===== src/rtl/nes_input_pkg.sv =====
// Shared types, key map and helpers for the NES joypad port block.
// Key map rows are players; columns follow btn_idx_e order.
package nes_input_pkg;

    localparam int NES_BTN_W   = 8;
    localparam int MAP_PLAYERS = 4;
    localparam int MAP_ENTRIES = 10;

    typedef enum logic [3:0] {
        BTN_A      = 4'd0,
        BTN_B      = 4'd1,
        BTN_SELECT = 4'd2,
        BTN_START  = 4'd3,
        BTN_UP     = 4'd4,
        BTN_DOWN   = 4'd5,
        BTN_LEFT   = 4'd6,
        BTN_RIGHT  = 4'd7,
        TURBO_A    = 4'd8,
        TURBO_B    = 4'd9
    } btn_idx_e;

    // A 0x00 entry is treated as unmapped and never matches an empty slot.
    localparam logic [0:MAP_PLAYERS-1][0:MAP_ENTRIES-1][7:0] KEYMAP = '{
        '{8'h0E, 8'h0D, 8'h2B, 8'h28, 8'h1A, 8'h16, 8'h04, 8'h07, 8'h0C, 8'h18},
        '{8'h5A, 8'h59, 8'h5D, 8'h5E, 8'h52, 8'h51, 8'h50, 8'h4F, 8'h5B, 8'h5C},
        '{8'h00, 8'h00, 8'h00, 8'h00, 8'h00, 8'h00, 8'h00, 8'h00, 8'h00, 8'h00},
        '{8'h00, 8'h00, 8'h00, 8'h00, 8'h00, 8'h00, 8'h00, 8'h00, 8'h00, 8'h00}
    };

    // Opposite directions held together cancel each other out.
    function automatic logic [NES_BTN_W-1:0] socd_mask(input logic [NES_BTN_W-1:0] b);
        logic [NES_BTN_W-1:0] r;
        r = b;
        if (b[BTN_UP] && b[BTN_DOWN]) begin
            r[BTN_UP]   = 1'b0;
            r[BTN_DOWN] = 1'b0;
        end else begin
            r = r;
        end
        if (b[BTN_LEFT] && b[BTN_RIGHT]) begin
            r[BTN_LEFT]  = 1'b0;
            r[BTN_RIGHT] = 1'b0;
        end else begin
            r = r;
        end
        return r;
    endfunction

endpackage


===== src/rtl/nes_joypad_ports_if.sv =====
// CPU-side $4016/$4017 access bus: strobe write, per-port read pulses, serial data.
interface nes_joypad_if #(
    parameter int NUM_PLAYERS = 2
);
    logic                   cpu_wr;
    logic                   cpu_wdata0;
    logic [NUM_PLAYERS-1:0] cpu_rd;
    logic [NUM_PLAYERS-1:0] rd_data;

    modport master (output cpu_wr, output cpu_wdata0, output cpu_rd, input rd_data);
    modport slave  (input cpu_wr, input cpu_wdata0, input cpu_rd, output rd_data);
endinterface


===== src/rtl/nes_joypad_ports_shift.sv =====
// One controller port's 8-bit parallel-in/serial-out register.
// Write beats strobe beats read; reads shift in 1s like an official pad.
module nes_shift_port
    import nes_input_pkg::*;
(
    input  logic                 Clk,
    input  logic                 Reset_n,
    input  logic                 cpu_wr,
    input  logic                 strobe,
    input  logic                 cpu_rd,
    input  logic [NES_BTN_W-1:0] buttons,
    output logic                 rd_data
);

    logic [NES_BTN_W-1:0] shift_d;
    logic [NES_BTN_W-1:0] shift_q;

    // Next shift-register value by load/reload/shift/hold priority.
    always_comb begin
        shift_d = shift_q;
        if (cpu_wr) begin
            shift_d = buttons;
        end else if (strobe) begin
            shift_d = buttons;
        end else if (cpu_rd) begin
            shift_d = {1'b1, shift_q[NES_BTN_W-1:1]};
        end else begin
            shift_d = shift_q;
        end
    end

    // Shift register state.
    always_ff @(posedge Clk or negedge Reset_n) begin
        if (!Reset_n) begin
            shift_q <= '0;
        end else begin
            shift_q <= shift_d;
        end
    end

    assign rd_data = shift_q[0];

endmodule


===== src/rtl/nes_joypad_ports.sv =====
// USB keycode pool to NES controller ports: input register, key decode,
// SOCD masking, frame-based turbo, shared strobe and per-port shift registers.
module nes_joypad_ports
    import nes_input_pkg::*;
#(
    parameter int NUM_PLAYERS  = 2,
    parameter int NUM_KEYCODES = 6,
    parameter int TURBO_FRAMES = 2,
    parameter int SOCD_MASK    = 1
) (
    input  logic                            Clk,
    input  logic                            Reset_n,
    input  logic [NUM_KEYCODES*8-1:0]       keycodes,
    input  logic                            frame_sync,
    nes_joypad_if.slave                     bus,
    output logic [NUM_PLAYERS*NES_BTN_W-1:0] buttons
);

    localparam int CNT_W = $clog2(TURBO_FRAMES + 1);

    logic [NUM_KEYCODES*8-1:0]           keycodes_q;
    logic [NUM_PLAYERS-1:0][MAP_ENTRIES-1:0] hit_s;
    logic [NUM_PLAYERS*NES_BTN_W-1:0]    buttons_d;
    logic [NUM_PLAYERS*NES_BTN_W-1:0]    buttons_q;
    logic                                fs_q;
    logic                                frame_tick_s;
    logic [CNT_W-1:0]                    cnt_d;
    logic [CNT_W-1:0]                    cnt_q;
    logic                                phase_d;
    logic                                phase_q;
    logic                                strobe_d;
    logic                                strobe_q;
    logic [NUM_PLAYERS-1:0]              rd_data_s;

    // Match every mapped code against every non-empty slot.
    always_comb begin
        hit_s = '0;
        for (int p = 0; p < NUM_PLAYERS; p++) begin
            for (int b = 0; b < MAP_ENTRIES; b++) begin
                for (int k = 0; k < NUM_KEYCODES; k++) begin
                    hit_s[p][b] = hit_s[p][b] |
                        ((KEYMAP[p][b] != 8'h00) && (keycodes_q[8*k +: 8] == KEYMAP[p][b]));
                end
            end
        end
    end

    // Per-player button byte: optional SOCD cancel, then turbo on A/B.
    always_comb begin
        buttons_d = '0;
        for (int p = 0; p < NUM_PLAYERS; p++) begin
            buttons_d[NES_BTN_W*p +: NES_BTN_W] = (SOCD_MASK != 0) ?
                socd_mask(hit_s[p][NES_BTN_W-1:0]) : hit_s[p][NES_BTN_W-1:0];
            buttons_d[NES_BTN_W*p + 0] = buttons_d[NES_BTN_W*p + 0] | (hit_s[p][TURBO_A] & phase_q);
            buttons_d[NES_BTN_W*p + 1] = buttons_d[NES_BTN_W*p + 1] | (hit_s[p][TURBO_B] & phase_q);
        end
    end

    assign frame_tick_s = fs_q & ~frame_sync;

    // Shared turbo frame counter; phase flips each time it wraps.
    always_comb begin
        cnt_d   = cnt_q;
        phase_d = phase_q;
        if (frame_tick_s) begin
            if (cnt_q == CNT_W'(TURBO_FRAMES - 1)) begin
                cnt_d   = '0;
                phase_d = ~phase_q;
            end else begin
                cnt_d   = cnt_q + CNT_W'(1);
                phase_d = phase_q;
            end
        end else begin
            cnt_d   = cnt_q;
            phase_d = phase_q;
        end
    end

    // Strobe follows D0 of the latest $4016 write.
    always_comb begin
        if (bus.cpu_wr) begin
            strobe_d = bus.cpu_wdata0;
        end else begin
            strobe_d = strobe_q;
        end
    end

    // Pipeline, turbo and strobe state.
    always_ff @(posedge Clk or negedge Reset_n) begin
        if (!Reset_n) begin
            keycodes_q <= '0;
            buttons_q  <= '0;
            fs_q       <= 1'b1;
            cnt_q      <= '0;
            phase_q    <= 1'b0;
            strobe_q   <= 1'b0;
        end else begin
            keycodes_q <= keycodes;
            buttons_q  <= buttons_d;
            fs_q       <= frame_sync;
            cnt_q      <= cnt_d;
            phase_q    <= phase_d;
            strobe_q   <= strobe_d;
        end
    end

    for (genvar p = 0; p < NUM_PLAYERS; p++) begin : g_port
        nes_shift_port u_port (
            .Clk     (Clk),
            .Reset_n (Reset_n),
            .cpu_wr  (bus.cpu_wr),
            .strobe  (strobe_q),
            .cpu_rd  (bus.cpu_rd[p]),
            .buttons (buttons_q[NES_BTN_W*p +: NES_BTN_W]),
            .rd_data (rd_data_s[p])
        );
    end

    assign bus.rd_data = rd_data_s;
    assign buttons     = buttons_q;

endmodule

===== src/flat_wrapper.sv =====
// flat-port wrapper written by rule: the top's interface ports become plain ports
module nes_joypad_ports_flat import nes_input_pkg::*;
#(
    parameter int NUM_PLAYERS  = 2,
    parameter int NUM_KEYCODES = 6,
    parameter int TURBO_FRAMES = 2,
    parameter int SOCD_MASK    = 1
)
  (Clk, Reset_n, keycodes, frame_sync, buttons, bus_cpu_wr, bus_cpu_wdata0, bus_cpu_rd, bus_rd_data);
  nes_joypad_if #(.NUM_PLAYERS(NUM_PLAYERS)) bus_i ();
  input  logic Clk;
  input  logic Reset_n;
  input  logic [NUM_KEYCODES*8-1:0] keycodes;
  input  logic frame_sync;
  output logic [NUM_PLAYERS*NES_BTN_W-1:0] buttons;
  input wire logic [$bits(bus_i.cpu_wr)-1:0] bus_cpu_wr;
  input wire logic [$bits(bus_i.cpu_wdata0)-1:0] bus_cpu_wdata0;
  input wire logic [$bits(bus_i.cpu_rd)-1:0] bus_cpu_rd;
  output wire logic [$bits(bus_i.rd_data)-1:0] bus_rd_data;
  assign bus_i.cpu_wr = bus_cpu_wr;
  assign bus_i.cpu_wdata0 = bus_cpu_wdata0;
  assign bus_i.cpu_rd = bus_cpu_rd;
  assign bus_rd_data = bus_i.rd_data;
  nes_joypad_ports #(.NUM_PLAYERS(NUM_PLAYERS), .NUM_KEYCODES(NUM_KEYCODES), .TURBO_FRAMES(TURBO_FRAMES), .SOCD_MASK(SOCD_MASK)) u_core (.Clk(Clk), .Reset_n(Reset_n), .keycodes(keycodes), .frame_sync(frame_sync), .bus(bus_i), .buttons(buttons));
endmodule

===== config.mk =====
export PLATFORM = asap7
export DESIGN_NAME = nes_joypad_ports_flat
export DESIGN_NICKNAME = d
export VERILOG_FILES = /design/src/rtl/nes_input_pkg.sv /design/src/rtl/nes_joypad_ports_if.sv /design/src/rtl/nes_joypad_ports_shift.sv /design/src/rtl/nes_joypad_ports.sv /design/src/flat_wrapper.sv
export SDC_FILE = /design/constraint.sdc
export NUM_CORES = 1
export LEC_CHECK = 0
export BUFFER_PORTS_ARGS = -buffer_cell BUFx4_ASAP7_75t_R
export CAP_MARGIN = 20
export CORE_ASPECT_RATIO = 0.5
export CORE_MARGIN = 1
export CORE_UTILIZATION = 50
export CORNER = TC
export CTS_BUF_LIST = BUFx16f_ASAP7_75t_R
export DETAILED_ROUTE_END_ITERATION = 8
export PLACE_DENSITY_LB_ADDON = 0.08
export SLEW_MARGIN = 25
export SYNTH_ARGS = -nofsm -noshare
export SYNTH_HDL_FRONTEND = slang
export SYNTH_SLANG_ARGS = --single-unit

===== constraint.sdc =====
# times in ps, capacitances in fF
create_clock -name Clk -period 440 [get_ports Clk]
set_input_delay 132 -clock Clk [delete_from_list [all_inputs] [get_ports Clk]]
set_output_delay 132 -clock Clk [all_outputs]
set_load 2 [all_outputs]

Word-level counts from Yosys, hierarchy flattened --
Cells that the tools add are included.
Storage, ports and cells: flip-flop bits (word level) 85, output and inout port bits 18, logic and storage cells 259
Cells by class: $add $sub $neg 1, equal/unequal tests 121, muxes and demuxes 11, bitwise logic cells 111, reductions and logical operators 7
Operators with widths (count):
- $eq A8 B7 Y1 const B | 60
- $eq A8 B4 Y1 const B | 18
- $eq A8 B5 Y1 const B | 18
- $or A1 B1 Y1 | 104
- $eq A8 B3 Y1 const B | 12
- $eq A8 B6 Y1 const B | 12
- $mux W8 | 6
- $mux W2 | 5
- $reduce_bool A3 Y1 | 2
- $and A1 B1 Y1 | 5
- $logic_and A1 B1 Y1 | 4
- $add A2 B1 Y2 const B | 1
- $eq A2 B1 Y1 const B | 1
- $not A1 Y1 | 2
- $reduce_and A2 Y1 | 1

Longest topological paths before layout --
Gate-level depths: netlist (run 1).
depth after elaboration 8, mapped depth 6

Hierarchy --
From an unflattened synthesis (run 1), not the netlist that was laid out.
Second synthesis, totals: cell total of the unflattened synthesis 425, area, all modules 62.869 um2
Modules (own cells, without submodules):
- nes_joypad_ports | times used 1, cells an instance 337, area each 50.330 um2, sequential area each 26.157 um2
- nes_shift_port | times used 2, cells an instance 44, area each 6.269 um2, sequential area each 3.033 um2

Worst setup path before layout (run 1) --
OpenSTA, ideal clock, no wires.
path type input to register, from input port bus_cpu_rd[1], to register u_core.g_port[1].u_port.shift_q[1], library setup time 8.6 ps, arrival time 261.8 ps, slack 169.5 ps, stages 5, path buffers 1, cells stage by stage BUFx2 INVx1 NAND2x1 OA211x2 AO21x1
On the way: word-level cells in the longest chain between the ends 1
RTL lines:
- start: declaration | line flat_wrapper.sv:18 | input wire logic [$bits(bus_i.cpu_rd)-1:0] bus_cpu_rd;
- $reduce_bool A3 Y1 (no line)
- end signal: assignment | line nes_joypad_ports_shift.sv:37 | shift_q <= shift_d;
- end: declaration | line nes_joypad_ports_shift.sv:16 | logic [NES_BTN_W-1:0] shift_q;
Every way passes these cells. A chain may end at the register's enable or synchronous reset.

Worst setup path in the final report (run 1) --
from register u_core.buttons_q[7], in the netlist u_core.buttons[7], to output port buttons[7]
RTL lines:
- start: declaration | line nes_joypad_ports.sv:24 | logic [NUM_PLAYERS*NES_BTN_W-1:0] buttons_q;
- start signal: assignment | line nes_joypad_ports.sv:99 | buttons_q <= buttons_d;
- end: declaration | line flat_wrapper.sv:15 | output logic [NUM_PLAYERS*NES_BTN_W-1:0] buttons;
No word-level cell between the ends.

==> results of run 1 <==
## power by group through the flow
stage               combinational, mW  sequential, mW  clock [mW]
floorplan                      0.0393           0.194           0
global placement               0.0627           0.196           0
detailed placement             0.0631           0.196           0
CTS                            0.0632           0.193       0.238
global route                   0.0670           0.194       0.245
finish                         0.0639           0.193       0.236
## cell families (layout without fill, tap and decap cells)
family,after synthesis,after routing
flops,85,85
buf+inv,80,161
simple gates,155,155
xor+xnor,1,1
other cells,1,85
compound gates,86,86
## worst min-delay path by stage
stage,from,slack (ps),end,cells after the start
2_1_floorplan,u_core.buttons[7],56,u_core.g_port[0].u_port.shift_q[7],1
3_3_place_gp,u_core.buttons[15],57,u_core.g_port[1].u_port.shift_q[7],1
3_5_place_dp,u_core.buttons[15],58,u_core.g_port[1].u_port.shift_q[7],1
4_1_cts,u_core.buttons[15],58,u_core.g_port[1].u_port.shift_q[7],1
5_1_grt,u_core.buttons[7],60,u_core.g_port[0].u_port.shift_q[7],1
6_report,u_core.buttons[15],58,u_core.g_port[1].u_port.shift_q[7],1
## flip-flops by register name, summed over array words and instances, names as in the netlist
name / count
u_core.phase_q: 1
u_core.strobe_q: 1
u_core.fs_q: 1
u_core.cnt_q: 2
u_core.buttons: 16
u_core.g_port.u_port.shift_q: 16
u_core.keycodes_q: 48
## layout make-up
cell class | count | area, sq um | area share
flip-flops and latches | 85 | 32.2 | 0.416
multi-input cells | 242 | 25.8 | 0.334
repair buffers | 73 | 7.49 | 0.0969
tie cells | 85 | 3.72 | 0.0480
inverters | 73 | 3.19 | 0.0413
clock buffers | 9 | 2.89 | 0.0373
well taps | 56 | 1.63 | 0.0211
clock inverters | 6 | 0.394 | 0.00509
## through the flow
step	utilization	cell area, sq um	setup slack [ps]	power [mW]	std cells
floorplan	-	65.5	170	0.233	492
global placement	0.626	74.1	155	0.258	614
detailed placement	0.626	74.1	153	0.259	614
CTS	0.654	77.4	155	0.494	629
global route	0.654	77.4	152	0.506	629
finish	0.654	77.4	156	0.493	629
## cells in the final DEF (no fill, tap or decap), types with 16 or more instances in the layout
cell type and n:
AO32x1 23, BUFx4 72, NOR2x1 16, AND2x2 26
TIEHIx1 85, AO21x1 17, DFFASRHQNx1 85, AND4x1 43
AND3x1 24, NAND2x1 16, INVx1 75
## critical path, delay by kind of cell (launching register included)
family | cells | cell delay (ps)
buffers and inverters | 2 | 40
flip-flops | 1 | 64
## layer usage
metal | vias to the layer above | share of wire
M5 | 4 | 0.034
M1 | 1749 | -
M6 | 0 | 0.0015
M4 | 59 | 0.16
M2 | 2577 | 0.39
M7 | - | 0
M3 | 388 | 0.42
==> impl_metrics.json, run 1 <==
{
  "status": "completed",
  "reg2reg_slack_ps": 172,
  "die_h_um": 9.86,
  "core_area_sq_um": 118,
  "p_int_mw": 0.352,
  "gr-usage-m4": 0.0497,
  "die-area_sq_um": 175,
  "worstSetupEndpoint": "buttons[7]",
  "synth_compound_area_frac": 0.175,
  "drt-total-wl_mm": 1.37,
  "post-cts-setup-buffers": 0,
  "grt_util_all_layers": 0.0955,
  "holdBufCountCts": 0,
  "seq_power_share": 0.392,
  "wl_m2_um": 529,
  "synth_cells": 408,
  "fin_crit_sh": 0.644,
  "slowest_stage": "DFFASRHQNx1",
  "gp_congestion": 0.630,
  "synth-adder-area-share": 0,
  "worstSetupPathType": "register to output pin",
  "hold_ws_ps": 57.7,
  "grt_pass1_vias": 4251,
  "yosysSeqAreaShare": 0.521,
  "end_kind": "output pin",
  "rsz0062_at_grt": "no",
  "synth_top_area_cell": "DFFASRHQNx1",
  "via_per_inst": 7.59,
  "cts_root_buffer": "BUFx16f",
  "r2r_cells": 5,
  "power_frac_comb": 0.129,
  "synth.top_cells.by_area": "DFFASRHQNx1, AND4x1, INVx1",
  "fill_cells": 659,
  "grt-ovfl-total": 0,
  "drc_errors": 0,
  "antenna_cells": 0,
  "dr.pass1.iters": 4,
  "netlist.area_leader.share": 0.521,
  "route.m4.wl_um": 213,
  "m3_usage": 0.158,
  "wl_m3_um": 577,
  "busiest_layer": "M2",
  "port-buffer-count": 72,
  "powerDensity_nw_per_um2": 6380,
  "async_reset_ff_frac": 1.00,
  "fin_tns_setup_ps": 0,
  "clk_pin_slew_ps": 11,
  "io_pins": 73,
  "hpwlAfterDp_mm": 1.09,
  "synth_comb_area_leader": "simple AND/OR/NAND/NOR gates",
  "synth_xor_area_frac": 0.00259,
  "drtIter0Drc": 132,
  "worstPathRequired_ps": 308,
  "path_cells": "INVx1, BUFx4",
  "rows": 28,
  "clkPwrFrac": 0.479,
  "yosysMostFrequentCell": "DFFASRHQNx1",
  "grt_pass1_wl_mm": 2.13,
  "area_growth_pct": 25.2,
  "fp.dieW_um": 17.7,
  "finalMaxSlewViolations": 0,
  "htreeDepth": 3,
  "tightest_slew_ps": 180,
  "grt_max_degree": 67,
  "startpoint_type": "register",
  "globalRoutem2Util": 0.241,
  "r2r-end": "u_core.buttons[6]",
  "vdd_drop_max_uv": 3240,
  "drive_gt1_frac": 0.265,
  "clkSinkCount": 85,
  "power_switching_mw": 0.141,
  "critPathMaxFanout": 2,
  "p_leak_nw": 57.7,
  "synth-main-ff-cell": "DFFASRHQNx1",
  "syn_area_sq_um": 61.8,
  "cp.arrival_ps": 152,
  "switching_share": 0.286,
  "nNetsFinal": 624,
  "ys_warn_count": 1,
  "cts_buffers": 9,
  "final_antenna_net_count": 0,
  "min_period_ps": 284,
  "setup_viol": 0,
  "start_util": 0.522,
  "drv_cap": 0,
  "crit_start": "u_core.buttons[7]",
  "clk_latency_ps": 50,
  "skew_ps": 6.29,
  "synth_top_cells_by_count": "DFFASRHQNx1, INVx1, AND4x1, AND2x2, AND3x1",
  "hold_viol_final": 0,
  "wl_per_cell_um": 2.18,
  "hold_class": "register to register",
  "cp_slowest_stage_delay_ps": 64,
  "syn_avg_cell_area_sq_um": 0.152,
  "synthSimpleGateAreaFrac": 0.241,
  "fmax_mhz": 3530,
  "ys_ff_latch": 85,
  "cts.path.max_buffers": 2,
  "cts_tree": "done",
  "rr_startpoint": "u_core.keycodes_q[5]",
  "vias": 4777,
  "cts_resized": 0,
  "synth_cell_types": 31,
  "relSlewSlack": 0.437
}
Power figures use the tool's default switching activity.
==> inputs of run 2 (changes only) <==
ABC_AREA = 1   (was not set)
clock period = 285 ps   (was 440 ps; I/O delays follow)
==> run 2 against run 1 <==
Wire length rose by 15%. First-iteration DRC count fell by 52%. Utilization fell by 3.7 points. Critical path depth rose by 4. Worst setup slack got worse by 130 ps. Global-route usage fell by 0.43 points. Clock skew fell by 0.90 ps. Hold slack got worse by 14 ps. Via count rose by 13%. Critical path type is now register to register. Largest power group unchanged.
==> impl_metrics.json, run 2 <==
{
  "vdd_drop_max_uv": 4110,
  "fin_crit_sh": 0.892,
  "p_int_mw": 0.570,
  "nNetsFinal": 840,
  "hold_viol_final": 0,
  "antenna_cells": 0,
  "ys_ff_latch": 85,
  "p_leak_nw": 72.3,
  "layout_commonest_cell": "NAND2x1",
  "largest_reg_flops": 48,
  "cts_root_buffer": "BUFx16f",
  "fp.dieW_um": 20.2,
  "grt_pass1_wl_mm": 2.57,
  "hold_class": "input port to register",
  "grt_util_all_layers": 0.0912,
  "synth_cells": 619,
  "multi_input_area_sq_um": 45.5,
  "drtIter0Drc": 64,
  "grt_max_degree": 43,
  "max_flop_register": "u_core.keycodes_q",
  "fin_tns_setup_ps": 0,
  "clk_latency_ps": 50,
  "hpwlAfterDp_mm": 1.35,
  "ys_warn_count": 1,
  "yosysSeqAreaShare": 0.389,
  "synth-main-ff-cell": "DFFASRHQNx1",
  "syn_area_sq_um": 82.8,
  "cts_resized": 0,
  "placed_cell_area_sq_um": 96.0,
  "slowest_stage": "DFFASRHQNx1",
  "routed.top_layer": "M5",
  "clkPwrFrac": 0.459,
  "netlist.area_leader.share": 0.389,
  "final_antenna_net_count": 0,
  "drc_errors": 0,
  "die-area_sq_um": 224,
  "port-buffer-count": 72,
  "yosysMostFrequentCell": "NAND2x1",
  "setup_viol": 0,
  "area_growth_pct": 20.4,
  "fill_cells": 884,
  "vias": 5394,
  "holdBufCountCts": 0,
  "cts_buffers": 9,
  "post-cts-setup-buffers": 0,
  "finalMaxSlewViolations": 0,
  "wl_per_cell_um": 1.85,
  "route.m4.wl_um": 173,
  "drt-total-wl_mm": 1.58,
  "synth.top_cells.by_area": "DFFASRHQNx1, NAND2x1, NOR2x1",
  "grt-ovfl-total": 0,
  "gp_congestion": 0.581,
  "rows": 33,
  "end_kind": "register",
  "drv_cap": 0,
  "io_pins": 73,
  "die_h_um": 11.1,
  "skew_ps": 5.39,
  "via_per_inst": 6.31,
  "synth_top_cells_by_count": "NAND2x1, NOR2x1, DFFASRHQNx1, INVx1, INVx2",
  "powerDensity_nw_per_um2": 8450,
  "relSlewSlack": 0.589,
  "fmax_mhz": 3930,
  "syn_avg_cell_area_sq_um": 0.134,
  "status": "completed",
  "final_cell_mix": "NAND2x1, NOR2x1, DFFASRHQNx1, TIEHIx1, BUFx4",
  "cts_tree": "done",
  "start_util": 0.512,
  "path_buf_inv": 0,
  "worstSetupPathType": "register to register",
  "cp_slowest_stage_delay_ps": 76,
  "wl_m2_um": 706,
  "async_reset_ff_frac": 1.00,
  "clkSinkCount": 85,
  "worstPathRequired_ps": 314,
  "register_area_sq_um": 32.2,
  "htreeDepth": 3,
  "critPathMaxFanout": 5,
  "switching_share": 0.323,
  "drive_gt1_frac": 0.270,
  "core_area_sq_um": 162,
  "startpoint_type": "register",
  "tightest_slew_ps": 132,
  "reg2reg_slack_ps": 31,
  "cpLargestDelayFamily": "simple AND/OR/NAND/NOR gates",
  "final_area_sq_um": 99.7,
  "power_frac_comb": 0.173,
  "grt_pass1_vias": 5150,
  "synth_top_area_cell": "DFFASRHQNx1",
  "cts.path.max_buffers": 2,
  "dr.pass1.iters": 3,
  "rsz0062_at_grt": "no",
  "power_switching_mw": 0.272,
  "seq_power_share": 0.368,
  "min_period_ps": 254,
  "clk_pin_slew_ps": 14,
  "cp.arrival_ps": 283,
  "path_cells": "NAND2x2, NOR2x2, NAND2x1, OAI21x1, NOR3x2, AND2x4",
  "synth_cell_types": 31,
  "wl_m3_um": 661
}
-- run 2: final timing paths --
| path | start | to | cells past startpoint |
|---|---|---|---|
| max | u_core.keycodes_q[5] | u_core.buttons[5] | 6 |
| min | keycodes[3] | u_core.keycodes_q[3] | 1 |
| max reg2reg | u_core.keycodes_q[5] | u_core.buttons[5] | 6 |
| min reg2reg | u_core.cnt_q[1] | u_core.cnt_q[1] | 1 |
| max in group asynchronous | Reset_n | u_core.keycodes_q[26] | 2 |
| min in group asynchronous | Reset_n | u_core.keycodes_q[36] | 1 |
-- run 2: per-stage QoR --
| step | cells | util | worst slack, ps | hold WS (ps) | power [mW] |
|---|---|---|---|---|---|
| after floorplan | 703 | - | 58.1 | 53.2 | 0.416 |
| after global placement | 840 | 0.594 | 28.4 | 54.6 | 0.459 |
| after detailed placement | 840 | 0.594 | 26.4 | 56.6 | 0.460 |
| after CTS | 855 | 0.616 | 32.0 | 42.0 | 0.847 |
| after global routing | 855 | 0.616 | 21.7 | 41.7 | 0.869 |
| final | 855 | 0.616 | 30.8 | 43.8 | 0.842 |
-- run 2: power by group through the flow --
stage	combinational (mW)	sequential (mW)	clock, mW
finish	0.146	0.310	0.387
global route	0.154	0.311	0.403
CTS	0.146	0.310	0.391
detailed placement	0.146	0.315	0
global placement	0.145	0.314	0
floorplan	0.105	0.312	0
-- run 2: logic make-up after synthesis --
family          after synthesis  synth area share
simple gates                377             0.456
other cells                   1          0.000528
flops                        85             0.389
xor+xnor                      2           0.00387
buf+inv                      97            0.0608
compound gates               57            0.0893
-- run 2: worst reg2reg max path, delay by kind of cell (launching register included) --
family	cells	stage delay, ps
AO/OA/AOI/OAI	1	23
flip-flops	1	76
AND/OR/NAND/NOR	5	135
-- run 2: layout make-up --
type	instances	share of cell area
tie	85	0.0373
multi-input combinational	436	0.457
timing repair buffer	77	0.0805
sequential	85	0.323
tap	66	0.0193
clock inverter	6	0.00805
clock buffer	9	0.0290
inverter	91	0.0459
-- run 2: layer usage --
metal | track usage | up-vias
M1 | - | 2140
M2 | 0.249 | 2916
M3 | 0.155 | 296
M4 | 0.0280 | 42
M5 | 0.0167 | 0
M6 | 0 | 0
M7 | 0 | -
==> inputs of run 3 (changes only) <==
CORE_MARGIN = 2   (was 1)
==> run 3 against run 2 <==
Maximum frequency is 2.4% higher. Die area is 30% higher. Critical path depth is 4 lower. Combinational power hardly changed. Sequential power hardly changed. Critical endpoint is now buttons[15]. Largest cell class unchanged. Largest power group unchanged.
==> impl_metrics.json, run 3 (synthesis gave the netlist of run 2 again) <==
{
  "drt-total-wl_mm": 1.69,
  "rsz0062_at_grt": "no",
  "min_period_ps": 248,
  "dr.pass1.iters": 4,
  "fin_crit_sh": 0.871,
  "cts_tree": "done",
  "startpoint_type": "register",
  "die_h_um": 13.1,
  "busiest_layer": "M2",
  "hold_viol_final": 0,
  "vdd_drop_max_uv": 4790,
  "p_leak_nw": 72.2,
  "drtIter0Drc": 79,
  "globalRoutem2Util": 0.187,
  "drv_cap": 0,
  "vias": 5411,
  "critPathMaxFanout": 2,
  "worstPathRequired_ps": 200,
  "cts_root_buffer": "BUFx16f",
  "wl_per_cell_um": 1.97,
  "setup_viol": 0,
  "grt-ovfl-total": 0,
  "htreeDepth": 3,
  "fp.dieW_um": 22.2,
  "final_antenna_net_count": 0,
  "io_pins": 73,
  "cts_buffers": 9,
  "post-cts-setup-buffers": 0,
  "antenna_cells": 0,
  "grt_pass1_wl_mm": 2.64,
  "tightest_slew_ps": 113,
  "cts.path.max_buffers": 2,
  "status": "completed",
  "finalMaxSlewViolations": 0,
  "worstSetupPathType": "register to output pin",
  "clk_latency_ps": 50,
  "cts_resized": 0,
  "die-area_sq_um": 291,
  "via_per_inst": 6.31,
  "hold_class": "input port to register",
  "core_area_sq_um": 162,
  "gp_congestion": 0.598,
  "fmax_mhz": 4030,
  "port-buffer-count": 72,
  "grt_max_degree": 40,
  "area_growth_pct": 20.7,
  "drive_gt1_frac": 0.273,
  "layout_commonest_cell": "NAND2x1",
  "clkSinkCount": 85,
  "gr-usage-m4": 0.0295,
  "relSlewSlack": 0.648,
  "hpwlAfterDp_mm": 1.44,
  "worst_slack_ps": 36.8,
  "grt_pass1_vias": 5080,
  "rows": 33,
  "m3_usage": 0.125,
  "nNetsFinal": 842,
  "grt_util_all_layers": 0.0732,
  "final_cell_mix": "NAND2x1, NOR2x1, DFFASRHQNx1, TIEHIx1, BUFx4",
  "hold_ws_ps": 44.0,
  "max_flop_register": "u_core.keycodes_q",
  "holdBufCountCts": 0,
  "fin_tns_setup_ps": 0,
  "powerDensity_nw_per_um2": 8510,
  "end_kind": "output pin",
  "cp.arrival_ps": 163,
  "start_util": 0.512,
  "drc_errors": 0,
  "largest_reg_flops": 48,
  "dp_worst_setup_slack_ps": 24.7,
  "clk_pin_slew_ps": 13,
  "skew_ps": 4.88,
  "finish.utilization": 0.618
}
-- run 3: layer usage --
metal,routed length [um],vias to the layer above
M1,-,2144
M2,726,2911
M3,709,309
M4,191,47
M5,63,0
M6,0,0
M7,0,-
-- run 3: power by group --
group | internal, mW | switching, mW
Combinational | 0.0575 | 0.0883
Sequential | 0.284 | 0.0259
Clock | 0.231 | 0.164
-- run 3: cell type report --
class                           instances  area, sq um
Fill cell                             887         61.7
Multi-Input combinational cell        436         45.5
Sequential cell                        85         32.2
Timing Repair Buffer                   79         7.96
Inverter                               91         4.58
Tie cell                               85         3.72
Clock buffer                            9         2.89
Tap cell                               66         1.92
Clock inverter                          7         1.12
-- run 3: worst max-delay path: stages, from the launching register on --
cell and delay, ps:
DFFASRHQNx1 71, INVx1 15, BUFx4 27
-- run 3: stage by stage --
| step | instances | cell area (sq um) | power, mW |
|---|---|---|---|
| floorplan | 703 | 86.5 | 0.416 |
| global placement | 842 | 95.9 | 0.459 |
| detailed placement | 842 | 95.9 | 0.461 |
| CTS | 858 | 99.9 | 0.856 |
| global route | 858 | 99.9 | 0.878 |
| finish | 858 | 99.9 | 0.851 |
-- run 3: final timing paths --
path                                  startpoint                    end  slack, ps  cells after the start
max reg2reg                u_core.keycodes_q[15]      u_core.buttons[5]         39                      6
min                                 keycodes[43]  u_core.keycodes_q[43]         44                      1
min reg2reg                      u_core.cnt_q[1]        u_core.cnt_q[1]         54                      1
min in group asynchronous                Reset_n     u_core.buttons[13]         54                      1
max in group asynchronous                Reset_n         u_core.phase_q        147                      2
max                           u_core.buttons[15]            buttons[15]         37                      2
